The PDK used here is IHP SG13G2 with a modified .lib file: the timing, capacitance and power values were changed, while the .lef, .gds and wire RC files are unchanged. All results below are for the modified .lib, and differ from what the original PDK gives.

**config.mk**
```make
export PLATFORM = ihp-sg13g2
export DESIGN_NAME = value_store_writer
export DESIGN_NICKNAME = d
export VERILOG_FILES = /design/src/rtl/value_store_writer.sv
export SDC_FILE = /design/constraint.sdc
export NUM_CORES = 1
export LEC_CHECK = 0
export BUFFER_PORTS_ARGS = -buffer_cell sg13g2_buf_4
export CAP_MARGIN = 30
export CELL_PAD_IN_SITES_DETAIL_PLACEMENT = 0
export CELL_PAD_IN_SITES_GLOBAL_PLACEMENT = 1
export CORE_MARGIN = 20
export CORE_UTILIZATION = 40
export CTS_BUF_LIST = sg13g2_buf_8
export DETAILED_ROUTE_END_ITERATION = 8
export LIB_FILES = /design/modified/sg13g2_stdcell_typ_1p20V_25C.lib
export PLACE_DENSITY_LB_ADDON = 0.12
export RECOVER_POWER = 25
export SYNTH_ARGS = -nofsm -noshare
export SYNTH_HDL_FRONTEND = slang
export SYNTH_SLANG_ARGS = --single-unit
```
**constraint.sdc**
```tcl
create_clock -name clk -period 5.1 [get_ports clk]
set_input_delay 1.02 -clock clk [delete_from_list [all_inputs] [get_ports clk]]
set_output_delay 1.02 -clock clk [all_outputs]
set_load 0.03 [all_outputs]
```
**src/rtl/value_store_writer.sv**
```systemverilog
// rtl/value_store_writer.sv - writes insert value beats into value memory, one 64-byte box per address
// Emits a {pointer, length} completion once the last box of an insert has been written.
module value_store_writer #(
  parameter int ADDR_WIDTH = 16,
  parameter int DATA_WIDTH = 512
) (
  input  logic                  clk,
  input  logic                  rst_n,
  input  logic [DATA_WIDTH+31:0] s_value_data,
  input  logic                  s_value_valid,
  output logic                  s_value_ready,
  output logic                  mem_wr_en,
  output logic [ADDR_WIDTH-1:0] mem_wr_addr,
  output logic [DATA_WIDTH-1:0] mem_wr_data,
  output logic [31:0]           m_done_data,
  output logic                  m_done_valid,
  input  logic                  m_done_ready,
  output logic                  err_zero_len,
  output logic                  err_ptr_mismatch,
  output logic [31:0]           boxes_written
);

  typedef enum logic [1:0] {ST_IDLE, ST_BODY, ST_DONE} state_t;

  state_t state_q, state_d;

  logic [15:0]           base_q, base_d;
  logic [15:0]           len_q, len_d;
  logic [10:0]           rem_q, rem_d;
  logic [10:0]           off_q, off_d;
  logic                  wr_en_d;
  logic [ADDR_WIDTH-1:0] wr_addr_d;
  logic [DATA_WIDTH-1:0] wr_data_d;
  logic                  zero_d, mism_d;

  logic [15:0]           beat_ptr;
  logic [15:0]           beat_len;
  logic [DATA_WIDTH-1:0] beat_payload;
  logic [10:0]           box_cnt;
  logic [15:0]           body_addr;
  logic                  accept;

  assign beat_ptr     = s_value_data[DATA_WIDTH+31:DATA_WIDTH+16];
  assign beat_len     = s_value_data[DATA_WIDTH+15:DATA_WIDTH];
  assign beat_payload = s_value_data[DATA_WIDTH-1:0];

  // Round-up to whole boxes without a wide adder; 0xFFFF still yields 1024.
  assign box_cnt   = {1'b0, beat_len[15:6]} + {10'b0, |beat_len[5:0]};
  assign body_addr = base_q + {5'b0, off_q};

  assign s_value_ready = (state_q != ST_DONE);
  assign accept        = s_value_valid && s_value_ready;
  assign m_done_valid  = (state_q == ST_DONE);
  assign m_done_data   = {base_q, len_q};

  always_comb begin
    state_d   = state_q;
    base_d    = base_q;
    len_d     = len_q;
    rem_d     = rem_q;
    off_d     = off_q;
    wr_en_d   = 1'b0;
    wr_addr_d = mem_wr_addr;
    wr_data_d = mem_wr_data;
    zero_d    = err_zero_len;
    mism_d    = err_ptr_mismatch;

    case (state_q)
      ST_IDLE: begin
        if (accept) begin
          if (beat_len == 16'd0) begin
            zero_d = 1'b1;
          end else begin
            wr_en_d   = 1'b1;
            wr_addr_d = ADDR_WIDTH'(beat_ptr);
            wr_data_d = beat_payload;
            base_d    = beat_ptr;
            len_d     = beat_len;
            off_d     = 11'd1;
            rem_d     = box_cnt - 11'd1;
            state_d   = (box_cnt == 11'd1) ? ST_DONE : ST_BODY;
          end
        end
      end
      ST_BODY: begin
        if (accept) begin
          // A stray body pointer is flagged but never redirects the write.
          if (beat_ptr != base_q) mism_d = 1'b1;
          wr_en_d   = 1'b1;
          wr_addr_d = ADDR_WIDTH'(body_addr);
          wr_data_d = beat_payload;
          off_d     = off_q + 11'd1;
          rem_d     = rem_q - 11'd1;
          if (rem_q == 11'd1) state_d = ST_DONE;
        end
      end
      ST_DONE: begin
        if (m_done_ready) state_d = ST_IDLE;
      end
      default: state_d = ST_IDLE;
    endcase
  end

  always_ff @(posedge clk) begin
    if (!rst_n) begin
      state_q          <= ST_IDLE;
      base_q           <= '0;
      len_q            <= '0;
      rem_q            <= '0;
      off_q            <= '0;
      mem_wr_en        <= 1'b0;
      mem_wr_addr      <= '0;
      mem_wr_data      <= '0;
      err_zero_len     <= 1'b0;
      err_ptr_mismatch <= 1'b0;
      boxes_written    <= '0;
    end else begin
      state_q          <= state_d;
      base_q           <= base_d;
      len_q            <= len_d;
      rem_q            <= rem_d;
      off_q            <= off_d;
      mem_wr_en        <= wr_en_d;
      mem_wr_addr      <= wr_addr_d;
      mem_wr_data      <= wr_data_d;
      err_zero_len     <= zero_d;
      err_ptr_mismatch <= mism_d;
      boxes_written    <= boxes_written + {31'b0, wr_en_d};
    end
  end

endmodule

```
**ihp-sg13g2_excerpts/config.mk**
```make
# From ihp-sg13g2/config.mk (excerpt)
# The design's config.mk overrides what is set with ?=.
export DONT_USE_CELLS += \
sg13g2_lgcp_1 \
sg13g2_sighold \
sg13g2_slgcp_1 \
sg13g2_dfrbp_2
export MIN_ROUTING_LAYER    ?= Metal2
export MAX_ROUTING_LAYER    ?= Metal5
```
**ihp-sg13g2_excerpts/tech.lef**
```lef
# From ihp-sg13g2/lef/sg13g2_tech.lef (excerpt)
LAYER Metal2
  TYPE ROUTING ;
  DIRECTION VERTICAL ;
  PITCH 0.48 ;
  WIDTH 0.20 ;
END Metal2
LAYER Metal3
  TYPE ROUTING ;
  DIRECTION HORIZONTAL ;
  PITCH 0.42 ;
  WIDTH 0.20 ;
END Metal3
LAYER Metal4
  TYPE ROUTING ;
  DIRECTION VERTICAL ;
  PITCH 0.48 ;
  WIDTH 0.20 ;
END Metal4
LAYER Metal5
  TYPE ROUTING ;
  DIRECTION HORIZONTAL ;
  PITCH 0.42 ;
  WIDTH 0.20 ;
END Metal5
# From ihp-sg13g2/lef/sg13g2_stdcell.lef (excerpt)
SITE CoreSite
  CLASS CORE ;
  SIZE 0.48 BY 3.78 ;
END CoreSite
```
**ihp-sg13g2_excerpts/setRC.tcl**
```tcl
# From ihp-sg13g2/setRC.tcl (excerpt)
# kohm/um and pF/um, for estimates until the routed wires are extracted.
set_layer_rc -layer Metal2 -resistance 2.53519E-03 -capacitance 1.69121E-04
set_layer_rc -layer Metal3 -resistance 1.54329E-03 -capacitance 1.82832E-04
set_layer_rc -layer Metal4 -resistance 6.31424E-04 -capacitance 1.66454E-04
set_layer_rc -layer Metal5 -resistance 6.84051E-04 -capacitance 8.57431E-05
set_wire_rc -signal -resistance 2.07259E-03 -capacitance 1.73072E-04
set_wire_rc -clock -resistance 2.48603E-03 -capacitance 1.44812E-04
```
**ihp-sg13g2_excerpts/modified/cells.lib**
```liberty
/* modified .lib: these are not the original PDK's values */
/* Excerpt of the modified library that the flow read. It holds, for a selection of cell families,
   the type with the most total area after synthesis. Some cells of the worst setup path after
   synthesis are included. Some of that path's arcs have their delay table, with only the index
   points near the path's slews and loads. Where several tables fit an arc's edges, the slowest sets
   its delay; tables that set no delay on this path are left out. The other tables are samples, cut
   to their first index points. Everything else is left out. */
/* /design/modified/sg13g2_stdcell_typ_1p20V_25C.lib (modified) */
library (sg13g2_stdcell_typ_1p20V_25C) {
  delay_model : table_lookup;
  capacitive_load_unit (1,pf);
  leakage_power_unit : "1pW";
  time_unit : "1ns";
  voltage_unit : "1V";
  input_threshold_pct_fall : 50;
  input_threshold_pct_rise : 50;
  nom_voltage : 1.2;
  output_threshold_pct_fall : 50;
  output_threshold_pct_rise : 50;
  slew_lower_threshold_pct_fall : 20;
  slew_lower_threshold_pct_rise : 20;
  slew_upper_threshold_pct_fall : 80;
  slew_upper_threshold_pct_rise : 80;
  power_lut_template (POWER_7x7ds1) {
    variable_1 : input_transition_time;
    variable_2 : total_output_net_capacitance;
  }
  lu_table_template (TIMING_DELAY_7x7ds1) {
    variable_1 : input_net_transition;
    variable_2 : total_output_net_capacitance;
  }
  power_lut_template (passive_POWER_7x1ds1) {
    variable_1 : input_transition_time;
  }
  cell (sg13g2_a21oi_1) {
    area : 9.072;
    cell_leakage_power : 259.863;
    pin (Y) {
      direction : "output";
      function : "!((A1*A2)+B1)";
      max_capacitance : 0.3;
      internal_power () {
        related_pin : "B1";
        rise_power (POWER_7x7ds1) {
          index_1 ("0.0186, 0.0966, 0.174");
          index_2 ("0.001, 0.0234");
          values ( \
            "0.00381427, 0.0045753", \
            "0.00371317, 0.00415202", \
            "0.00397509, 0.00402182" \
          );
        }
      }
    }
    pin (A1) {
      direction : "input";
      capacitance : 0.0029235;
    }
    pin (A2) {
      direction : "input";
      capacitance : 0.00295801;
    }
    pin (B1) {
      direction : "input";
      capacitance : 0.00279194;
    }
  }
  cell (sg13g2_a21oi_2) {
    area : 14.5152;
    pin (Y) {
      direction : "output";
      function : "!((A1*A2)+B1)";
      max_capacitance : 0.6;
      timing () {
        related_pin : "A1";
        timing_sense : negative_unate;
        timing_type : combinational;
        cell_fall (TIMING_DELAY_7x7ds1) {
          index_1 ("0.0186, 0.0966, 0.174");
          index_2 ("0.001, 0.0468");
          values ( \
            "0.0635263, 0.235187", \
            "0.112154, 0.309162", \
            "0.141971, 0.373981" \
          );
        }
      }
    }
    pin (A1) {
      direction : "input";
      capacitance : 0.00563865;
    }
    pin (A2) {
      direction : "input";
      capacitance : 0.00589787;
    }
    pin (B1) {
      direction : "input";
      capacitance : 0.00547091;
    }
  }
  cell (sg13g2_and2_1) {
    area : 9.072;
    cell_leakage_power : 239.441;
    pin (X) {
      direction : "output";
      function : "(A*B)";
      max_capacitance : 0.3;
    }
    pin (A) {
      direction : "input";
      capacitance : 0.00223745;
    }
    pin (B) {
      direction : "input";
      capacitance : 0.00223179;
    }
  }
  cell (sg13g2_and3_1) {
    area : 12.7008;
    pin (X) {
      direction : "output";
      function : "(A*B*C)";
      max_capacitance : 0.3;
      timing () {
        related_pin : "C";
        timing_sense : positive_unate;
        timing_type : combinational;
        cell_fall (TIMING_DELAY_7x7ds1) {
          index_1 ("0.0186, 0.0966, 0.174");
          index_2 ("0.001, 0.0234");
          values ( \
            "0.127881, 0.236445", \
            "0.199056, 0.30895", \
            "0.247293, 0.359729" \
          );
        }
      }
    }
    pin (A) {
      direction : "input";
      capacitance : 0.00223143;
    }
    pin (B) {
      direction : "input";
      capacitance : 0.00221268;
    }
    pin (C) {
      direction : "input";
      capacitance : 0.00221978;
    }
  }
  cell (sg13g2_buf_1) {
    area : 7.2576;
    cell_leakage_power : 153.341;
    pin (X) {
      direction : "output";
      function : "A";
      max_capacitance : 0.3;
    }
    pin (A) {
      direction : "input";
      capacitance : 0.00217285;
    }
  }
  cell (sg13g2_buf_4) {
    area : 14.5152;
    pin (X) {
      direction : "output";
      function : "A";
      max_capacitance : 1.2;
      timing () {
        related_pin : "A";
        timing_sense : positive_unate;
        timing_type : combinational;
        cell_rise (TIMING_DELAY_7x7ds1) {
          index_1 ("0.0966, 0.174");
          index_2 ("0.001, 0.0936");
          values ( \
            "0.165466, 0.27835", \
            "0.208841, 0.325361" \
          );
        }
      }
    }
    pin (A) {
      direction : "input";
      capacitance : 0.00355406;
    }
  }
  cell (sg13g2_dfrbpq_1) {
    area : 48.9888;
    cell_leakage_power : 796.405;
    pin (Q) {
      direction : "output";
      function : "IQ";
      max_capacitance : 0.3;
      timing () {
        related_pin : "CLK";
        timing_sense : non_unate;
        timing_type : rising_edge;
        cell_rise (TIMING_DELAY_7x7ds1) {
          index_1 ("0.0186, 0.0966");
          index_2 ("0.001, 0.0234");
          values ( \
            "0.182885, 0.259221", \
            "0.226843, 0.303851" \
          );
        }
      }
    }
    pin (CLK) {
      direction : "input";
      capacitance : 0.00207726;
      internal_power () {
        rise_power (passive_POWER_7x1ds1) {
          index_1 ("0.0186, 0.0966");
          values ( \
            "0.0166807, 0.0160974" \
          );
        }
      }
    }
    pin (D) {
      direction : "input";
      capacitance : 0.00106471;
    }
    pin (RESET_B) {
      direction : "input";
      capacitance : 0.00381499;
    }
    ff (IQ,IQN) {
      clear : "RESET_B'";
      clocked_on : "CLK";
      next_state : "D";
    }
  }
  cell (sg13g2_inv_1) {
    area : 5.4432;
    cell_leakage_power : 100.805;
    pin (Y) {
      direction : "output";
      function : "!(A)";
      max_capacitance : 0.3;
      timing () {
        related_pin : "A";
        timing_sense : negative_unate;
        timing_type : combinational;
        cell_rise (TIMING_DELAY_7x7ds1) {
          index_1 ("0.0186, 0.0966");
          index_2 ("0.001, 0.0234, 0.039");
          values ( \
            "0.0341374, 0.140929, 0.212707", \
            "0.0661234, 0.211449, 0.286088" \
          );
        }
      }
    }
    pin (A) {
      direction : "input";
      capacitance : 0.00255203;
    }
  }
  cell (sg13g2_mux2_1) {
    area : 18.144;
    cell_leakage_power : 492.678;
    pin (X) {
      direction : "output";
      function : "(!S*A0)+(S*A1)";
      max_capacitance : 0.3;
      timing () {
        related_pin : "A0";
        timing_sense : positive_unate;
        timing_type : combinational;
        cell_rise (TIMING_DELAY_7x7ds1) {
          index_1 ("0.0186, 0.0966");
          index_2 ("0.001, 0.0234, 0.039");
          values ( \
            "0.10809, 0.204709, 0.265441", \
            "0.156678, 0.253753, 0.314617" \
          );
        }
      }
    }
    pin (A0) {
      direction : "input";
      capacitance : 0.00272494;
    }
    pin (A1) {
      direction : "input";
      capacitance : 0.00282692;
    }
    pin (S) {
      direction : "input";
      capacitance : 0.0049493;
    }
  }
  cell (sg13g2_nand2_1) {
    area : 7.2576;
    cell_leakage_power : 106.432;
    pin (Y) {
      direction : "output";
      function : "!(A*B)";
      max_capacitance : 0.3;
      internal_power () {
        related_pin : "B";
        rise_power (POWER_7x7ds1) {
          index_1 ("0.0186, 0.0966");
          index_2 ("0.001, 0.0234");
          values ( \
            "0.00199488, 0.00214576", \
            "0.00183887, 0.00200654" \
          );
        }
      }
    }
    pin (A) {
      direction : "input";
      capacitance : 0.00242418;
    }
    pin (B) {
      direction : "input";
      capacitance : 0.00250162;
    }
  }
  cell (sg13g2_nand3_1) {
    area : 9.072;
    pin (Y) {
      direction : "output";
      function : "!(A*B*C)";
      max_capacitance : 0.3;
      timing () {
        related_pin : "C";
        timing_sense : negative_unate;
        timing_type : combinational;
        cell_fall (TIMING_DELAY_7x7ds1) {
          index_1 ("0.174, 0.3294, 0.6408");
          index_2 ("0.001, 0.0234, 0.039");
          values ( \
            "0.173807, 0.435318, 0.600025", \
            "0.214453, 0.514046, 0.688241", \
            "0.267488, 0.644444, 0.839426" \
          );
        }
      }
    }
    pin (A) {
      direction : "input";
      capacitance : 0.00241901;
    }
    pin (B) {
      direction : "input";
      capacitance : 0.00252797;
    }
    pin (C) {
      direction : "input";
      capacitance : 0.0025025;
    }
  }
  cell (sg13g2_nor2_1) {
    area : 7.2576;
    cell_leakage_power : 129.361;
    pin (Y) {
      direction : "output";
      function : "!(A+B)";
      max_capacitance : 0.3;
      timing () {
        related_pin : "B";
        timing_sense : negative_unate;
        timing_type : combinational;
        cell_rise (TIMING_DELAY_7x7ds1) {
          index_1 ("0.0186, 0.0966");
          index_2 ("0.001, 0.0234, 0.039");
          values ( \
            "0.067343, 0.31898, 0.490156", \
            "0.110805, 0.386057, 0.557424" \
          );
        }
      }
    }
    pin (A) {
      direction : "input";
      capacitance : 0.00270621;
    }
    pin (B) {
      direction : "input";
      capacitance : 0.00259796;
    }
  }
  cell (sg13g2_o21ai_1) {
    area : 9.072;
    cell_leakage_power : 150.702;
    pin (Y) {
      direction : "output";
      function : "!((A1+A2)*B1)";
      max_capacitance : 0.3;
      timing () {
        related_pin : "A1";
        timing_sense : negative_unate;
        timing_type : combinational;
        cell_rise (TIMING_DELAY_7x7ds1) {
          index_1 ("0.0186, 0.0966");
          index_2 ("0.001, 0.0234, 0.039");
          values ( \
            "0.0975886, 0.326495, 0.483237", \
            "0.139209, 0.373807, 0.530961" \
          );
        }
      }
    }
    pin (A1) {
      direction : "input";
      capacitance : 0.00310183;
    }
    pin (A2) {
      direction : "input";
      capacitance : 0.00307335;
    }
    pin (B1) {
      direction : "input";
      capacitance : 0.00295286;
    }
  }
  cell (sg13g2_or3_1) {
    area : 12.7008;
    cell_leakage_power : 145.088;
    pin (X) {
      direction : "output";
      function : "(A+B+C)";
      max_capacitance : 0.3;
      timing () {
        related_pin : "A";
        timing_sense : positive_unate;
        timing_type : combinational;
        cell_rise (TIMING_DELAY_7x7ds1) {
          index_1 ("0.0186, 0.0966");
          index_2 ("0.001, 0.0234");
          values ( \
            "0.0948979, 0.19433", \
            "0.155, 0.255011" \
          );
        }
      }
    }
    pin (A) {
      direction : "input";
      capacitance : 0.00267206;
    }
    pin (B) {
      direction : "input";
      capacitance : 0.00260346;
    }
    pin (C) {
      direction : "input";
      capacitance : 0.00247517;
    }
  }
  cell (sg13g2_tiehi) {
    area : 7.2576;
    cell_leakage_power : 80.1312;
    pin (L_HI) {
      direction : "output";
      function : "1";
    }
  }
  cell (sg13g2_xnor2_1) {
    area : 14.5152;
    pin (Y) {
      direction : "output";
      function : "!(A^B)";
      max_capacitance : 0.3;
      timing () {
        related_pin : "B";
        timing_sense : positive_unate;
        timing_type : combinational;
        when : "A";
        cell_fall (TIMING_DELAY_7x7ds1) {
          index_1 ("0.0186, 0.0966, 0.174");
          index_2 ("0.001, 0.0234");
          values ( \
            "0.113665, 0.25784", \
            "0.164254, 0.312241", \
            "0.197102, 0.346917" \
          );
        }
      }
    }
    pin (A) {
      direction : "input";
      capacitance : 0.0047223;
    }
    pin (B) {
      direction : "input";
      capacitance : 0.00427418;
    }
  }
  cell (sg13g2_xor2_1) {
    area : 14.5152;
    cell_leakage_power : 474.98;
    pin (X) {
      direction : "output";
      function : "(A^B)";
      max_capacitance : 0.3;
    }
    pin (A) {
      direction : "input";
      capacitance : 0.00482603;
    }
    pin (B) {
      direction : "input";
      capacitance : 0.00431391;
    }
  }
}
```
(results with the modified .lib)
==> The excerpt's cells in the synthesized netlist <==
{ "synth_cell_usage": {"columns": ["cell_type", "count", "total_area_um2"], "rows": [
  ["dfrbpq_1", 619, 30324.1],
  ["nand2_1", 1123, 8150.3],
  ["a21oi_1", 579, 5252.7],
  ["buf_1", 171, 1241.0],
  ["nor2_1", 97, 704.0],
  ["xor2_1", 39, 566.1],
  ["xnor2_1", 35, 508.0],
  ["o21ai_1", 45, 408.2],
  ["buf_4", 11, 159.7],
  ["and2_1", 16, 145.2],
  ["nand3_1", 13, 117.9],
  ["and3_1", 6, 76.2],
  ["inv_1", 12, 65.3],
  ["or3_1", 5, 63.5],
  ["a21oi_2", 3, 43.5],
  ["mux2_1", 2, 36.3],
  ["tiehi", 1, 7.3],
  ["types not in the excerpt (20)", 211, 2269.1],
  ["total", 2988, 50138.4]
]} }

==> Worst setup path after synthesis, arc by arc <==
OpenSTA, ideal clock, no wires.
{ "synth_path_start": {"path_kind": "input -> register", "port_arrival_ns": 1.0200} }
{ "synth_path_arcs": {"columns": ["cell_type", "arc", "edge_in_out", "input_slew_ns", "fanout", "load_pF", "arc_delay_ns"], "rows": [
  ["nor4_1", "A to Y", "fall to rise", 0.0000, 2, 0.0056, 0.3129],
  ["nand3_1", "C to Y", "rise to fall", 0.2942, 1, 0.0034, 0.2365],
  ["buf_4", "A to X", "fall to fall", 0.1357, 8, 0.0258, 0.1911],
  ["o21ai_1", "A1 to Y", "fall to rise", 0.0564, 1, 0.0037, 0.1458],
  ["buf_4", "A to X", "rise to rise", 0.1167, 6, 0.0182, 0.1978],
  ["a21oi_2", "A1 to Y", "rise to fall", 0.0580, 3, 0.0089, 0.1198],
  ["and2_1", "B to X", "fall to fall", 0.0911, 1, 0.0025, 0.1824],
  ["buf_2", "A to X", "fall to fall", 0.0439, 4, 0.0111, 0.1270],
  ["and2_1", "A to X", "fall to fall", 0.0457, 1, 0.0025, 0.1327],
  ["buf_2", "A to X", "fall to fall", 0.0390, 4, 0.0113, 0.1240],
  ["and3_1", "C to X", "fall to fall", 0.0459, 1, 0.0034, 0.1645],
  ["buf_4", "A to X", "fall to fall", 0.0501, 9, 0.0231, 0.1366],
  ["nor2b_1", "B_N to Y", "fall to fall", 0.0491, 1, 0.0043, 0.1518],
  ["xnor2_1", "B to Y", "fall to fall", 0.0732, 1, 0.0025, 0.1591],
  ["nor2_1", "B to Y", "fall to rise", 0.0851, 1, 0.0011, 0.1051]
]} }
{ "synth_capture": {"t_arrival_ns": 3.5073, "required_ns": 4.9419, "slack_ns": 1.4346} }

(results with the modified .lib)
==> flow_summary.ini <==
[clocking]
clock_latency_ns = 0.61
clk_pin_slew_worst_paths_ns = 0.05
root_buffer = buf_8
cts_setup_buffers = 0
cts_buffers = 95
h-tree-depth = 4
cts_tree = built
postCtsHoldBufs = 0
clock_sinks = 619
cts_resized = 0
clockBufferDepth = 3

[synth]
synth_cells = 2988
synth_area_mm2 = 0.0501
yosysSeqAreaShare_pct = 60.5
syn_area_per_cell_um2 = 16.8
synth-seq-cells = 619
synth_cell_type_count = 37
yosys_warnings = 1

[pwr]
combPwrFrac_pct = 11.9
power_frac_clock_pct = 22.2
p_sw_w = 0.00214
switching_share_pct = 13.4
power.density_mw_per_mm2 = 223
power.internal_w = 0.0139
leakage_nw = 5140
power_frac_seq_pct = 66.0
ir_drop_uv = 10500

[timing]
relSlewSlack_pct = 69.2
fmax_mhz = 229
fin_skew_ns = 0.0244
finalCritPeriodShare_pct = 85.6
rsz0062_at_grt = false
worstMarginPinSlew_ns = 0.773
setup_slack_ns = 0.735
drv_fanout = 1
fin_tns_setup_ns = 0
min_period_ns = 4.37
slew_violations = 0
finalHoldViolCount = 0
finalSetupViolCount = 0

[place]
dp_hpwl_um = 141000
io_buffers = 1144
place_ws_ns = 0.0732
gp_congestion = 0.670

[cells_and_area]
diodes = 0
drive_above_1_share_pct = 19.9
nets = 5469
syn_to_final_growth_pct = 43.2

[worst_hold_path]
worst_hold_path.num_cells = 2
hold_class = flip-flop to flip-flop

[setup_path]
cp_data_arrival_time_ns = 4.79
reg2reg_depth = 10
crit_path_start_kind = input pin
cp.required_ns = 5.53
critical_path.max_fanout = 8
cp-end-kind = flip-flop
path_class = input pin to flip-flop

[drt]
drt_wl_total_um = 165000
firstDrtPassIters = 5
viasPerCell = 5.30
drtIter0Drc = 1537
ant_nets = 0
vias = 26100
drcViolationCount = 0
wl_per_cell_um = 33.5

[global_routing]
grt_usage_pct = 13.3
grt_remaining_overflow = 0
grt_pass1_wl_um = 228000
first_global_vias = 27400
antenna_found_initial = 0
grt_start_max_net_pins = 17

[floorplanning]
die_area_mm2 = 0.155
start_util_pct = 40.8
fp.dieW_um = 394
die_y_um = 394
fp-row-count = 92
coreArea_mm2 = 0.123
pin_count = 1145
tapCellCount = 0

[outcome]
status = complete, but fails checks
violations = fanout limit

[flow_run]
cap_violations = 0
## power by group through the flow
stage | registers, W | logic [W] | clock network (W)
6_report | 0.0106 | 0.00190 | 0.00355
3_3_place_gp | 0.0107 | 0.00206 | 0
5_1_grt | 0.0106 | 0.00202 | 0.00376
4_1_cts | 0.0106 | 0.00207 | 0.00358
3_5_place_dp | 0.0107 | 0.00206 | 0
2_1_floorplan | 0.0109 | 0.000558 | 0
## critical path, stage by stage
cell,delay [ns]
buf_4,0.08
nor4_1,0.70
buf_1,0.30
nand3_1,0.40
o21ai_1,0.33
buf_1,0.37
nand2_1,0.32
buf_2,0.31
buf_1,0.34
buf_1,0.31
nand2_1,0.14
a21oi_1,0.15
## metal layers
metal	vias to the layer above	GRT usage (%)	routed length [um]
Metal1	13400	-	-
Metal2	12200	31.8	84300
Metal3	436	22.3	76400
Metal4	4	0.111	3950
Metal5	-	0	46
## stage by stage
stage | util, % | total power, W | cells | area (um2) | hold WS [ns]
after floorplan | - | 0.0115 | 3606 | 54600 | 0.410
after global placement | 58.3 | 0.0128 | 4824 | 71700 | 0.396
after detailed placement | 58.3 | 0.0128 | 4824 | 71700 | 0.400
after CTS | 60.1 | 0.0162 | 4923 | 74000 | 0.417
after global routing | 58.4 | 0.0163 | 4923 | 71800 | 0.432
final | 58.4 | 0.0160 | 4923 | 71800 | 0.410
## flip-flops by register name, indices dropped and copies added (netlist names)
signal            flops
state_q               2
mem_wr_en             1
rem_q                11
boxes_written        32
err_ptr_mismatch      1
mem_wr_addr          16
base_q               16
err_zero_len          1
off_q                11
mem_wr_data         512
len_q                16
## cell usage after synthesis
master | number | area share, %
nor2_1 | 97 | 1.4
inv_1 | 12 | 0.13
buf_8 | 7 | 0.33
o21ai_1 | 45 | 0.81
and2_1 | 16 | 0.29
nand2_1 | 1123 | 16
and4_1 | 1 | 0.029
nand4_1 | 14 | 0.30
buf_2 | 80 | 1.4
buf_4 | 11 | 0.32
xor2_1 | 39 | 1.1
nand3_1 | 13 | 0.24
nor2_2 | 7 | 0.15
or3_1 | 5 | 0.13
mux2_1 | 2 | 0.072
nor4_2 | 2 | 0.087
nor2b_2 | 1 | 0.025
a22oi_1 | 19 | 0.41
a21oi_1 | 579 | 10
nand3b_1 | 3 | 0.076
nor2b_1 | 11 | 0.20
nand2_2 | 1 | 0.022
tiehi | 1 | 0.014
nand2b_1 | 12 | 0.22
a21oi_2 | 3 | 0.087
a21o_1 | 2 | 0.051
nor3_1 | 18 | 0.33
nor4_1 | 8 | 0.17
dfrbpq_1 | 619 | 60
nor3_2 | 2 | 0.065
xnor2_1 | 35 | 1.0
buf_1 | 171 | 2.5
a221oi_1 | 15 | 0.43
nand2b_2 | 1 | 0.029
or2_1 | 5 | 0.090
and3_1 | 6 | 0.15
or4_1 | 2 | 0.058
## logic make-up after synthesis
family	after synthesis	share of synthesized area, %
xor gates and xnor gates	74	2.14
AOI/OAI and AO/OA	663	12.3
buffers and inverters	281	4.70
other	1	0.0145
DFF	619	60.5
and+or+nand+nor	1348	20.3
muxes	2	0.0724
## path summary, 6_finish.rpt
check / from / end / slack (ns)
worst max-delay path: s_value_data[512] / mem_wr_data[500] / 0.73
worst min-delay path: mem_wr_data[340] / mem_wr_data[340] / 0.41
worst max register to register: base_q[0] / mem_wr_addr[14] / 1.23
worst min register to register: mem_wr_data[340] / mem_wr_data[340] / 0.41
## layout make-up
type | count | area (um2)
clock buffer | 98 | 2310
clock inverter | 1 | 5.44
fill | 6794 | 51200
inverter | 12 | 65.3
multi-input combinational | 2087 | 17500
sequential | 619 | 30300
tie | 619 | 4490
timing repair buffer | 1487 | 17100
## cell usage in the layout (no fill, tap or decap), types with 8 or more instances in the layout
master       n
xnor2_1     35
buf_4      840
xor2_1      39
a22oi_1     19
nand2b_1    12
and2_1      16
o21ai_1     45
buf_8      112
nor2_1      97
inv_1       13
nand2_1   1123
dfrbpq_1   619
tiehi      619
nor4_1       8
buf_2       12
a221oi_1    15
buf_1      621
nand3_1     13
nor3_1      18
nand4_1     14
nor2b_1     11
a21oi_1    579
(Power assumes the default switching activity.)
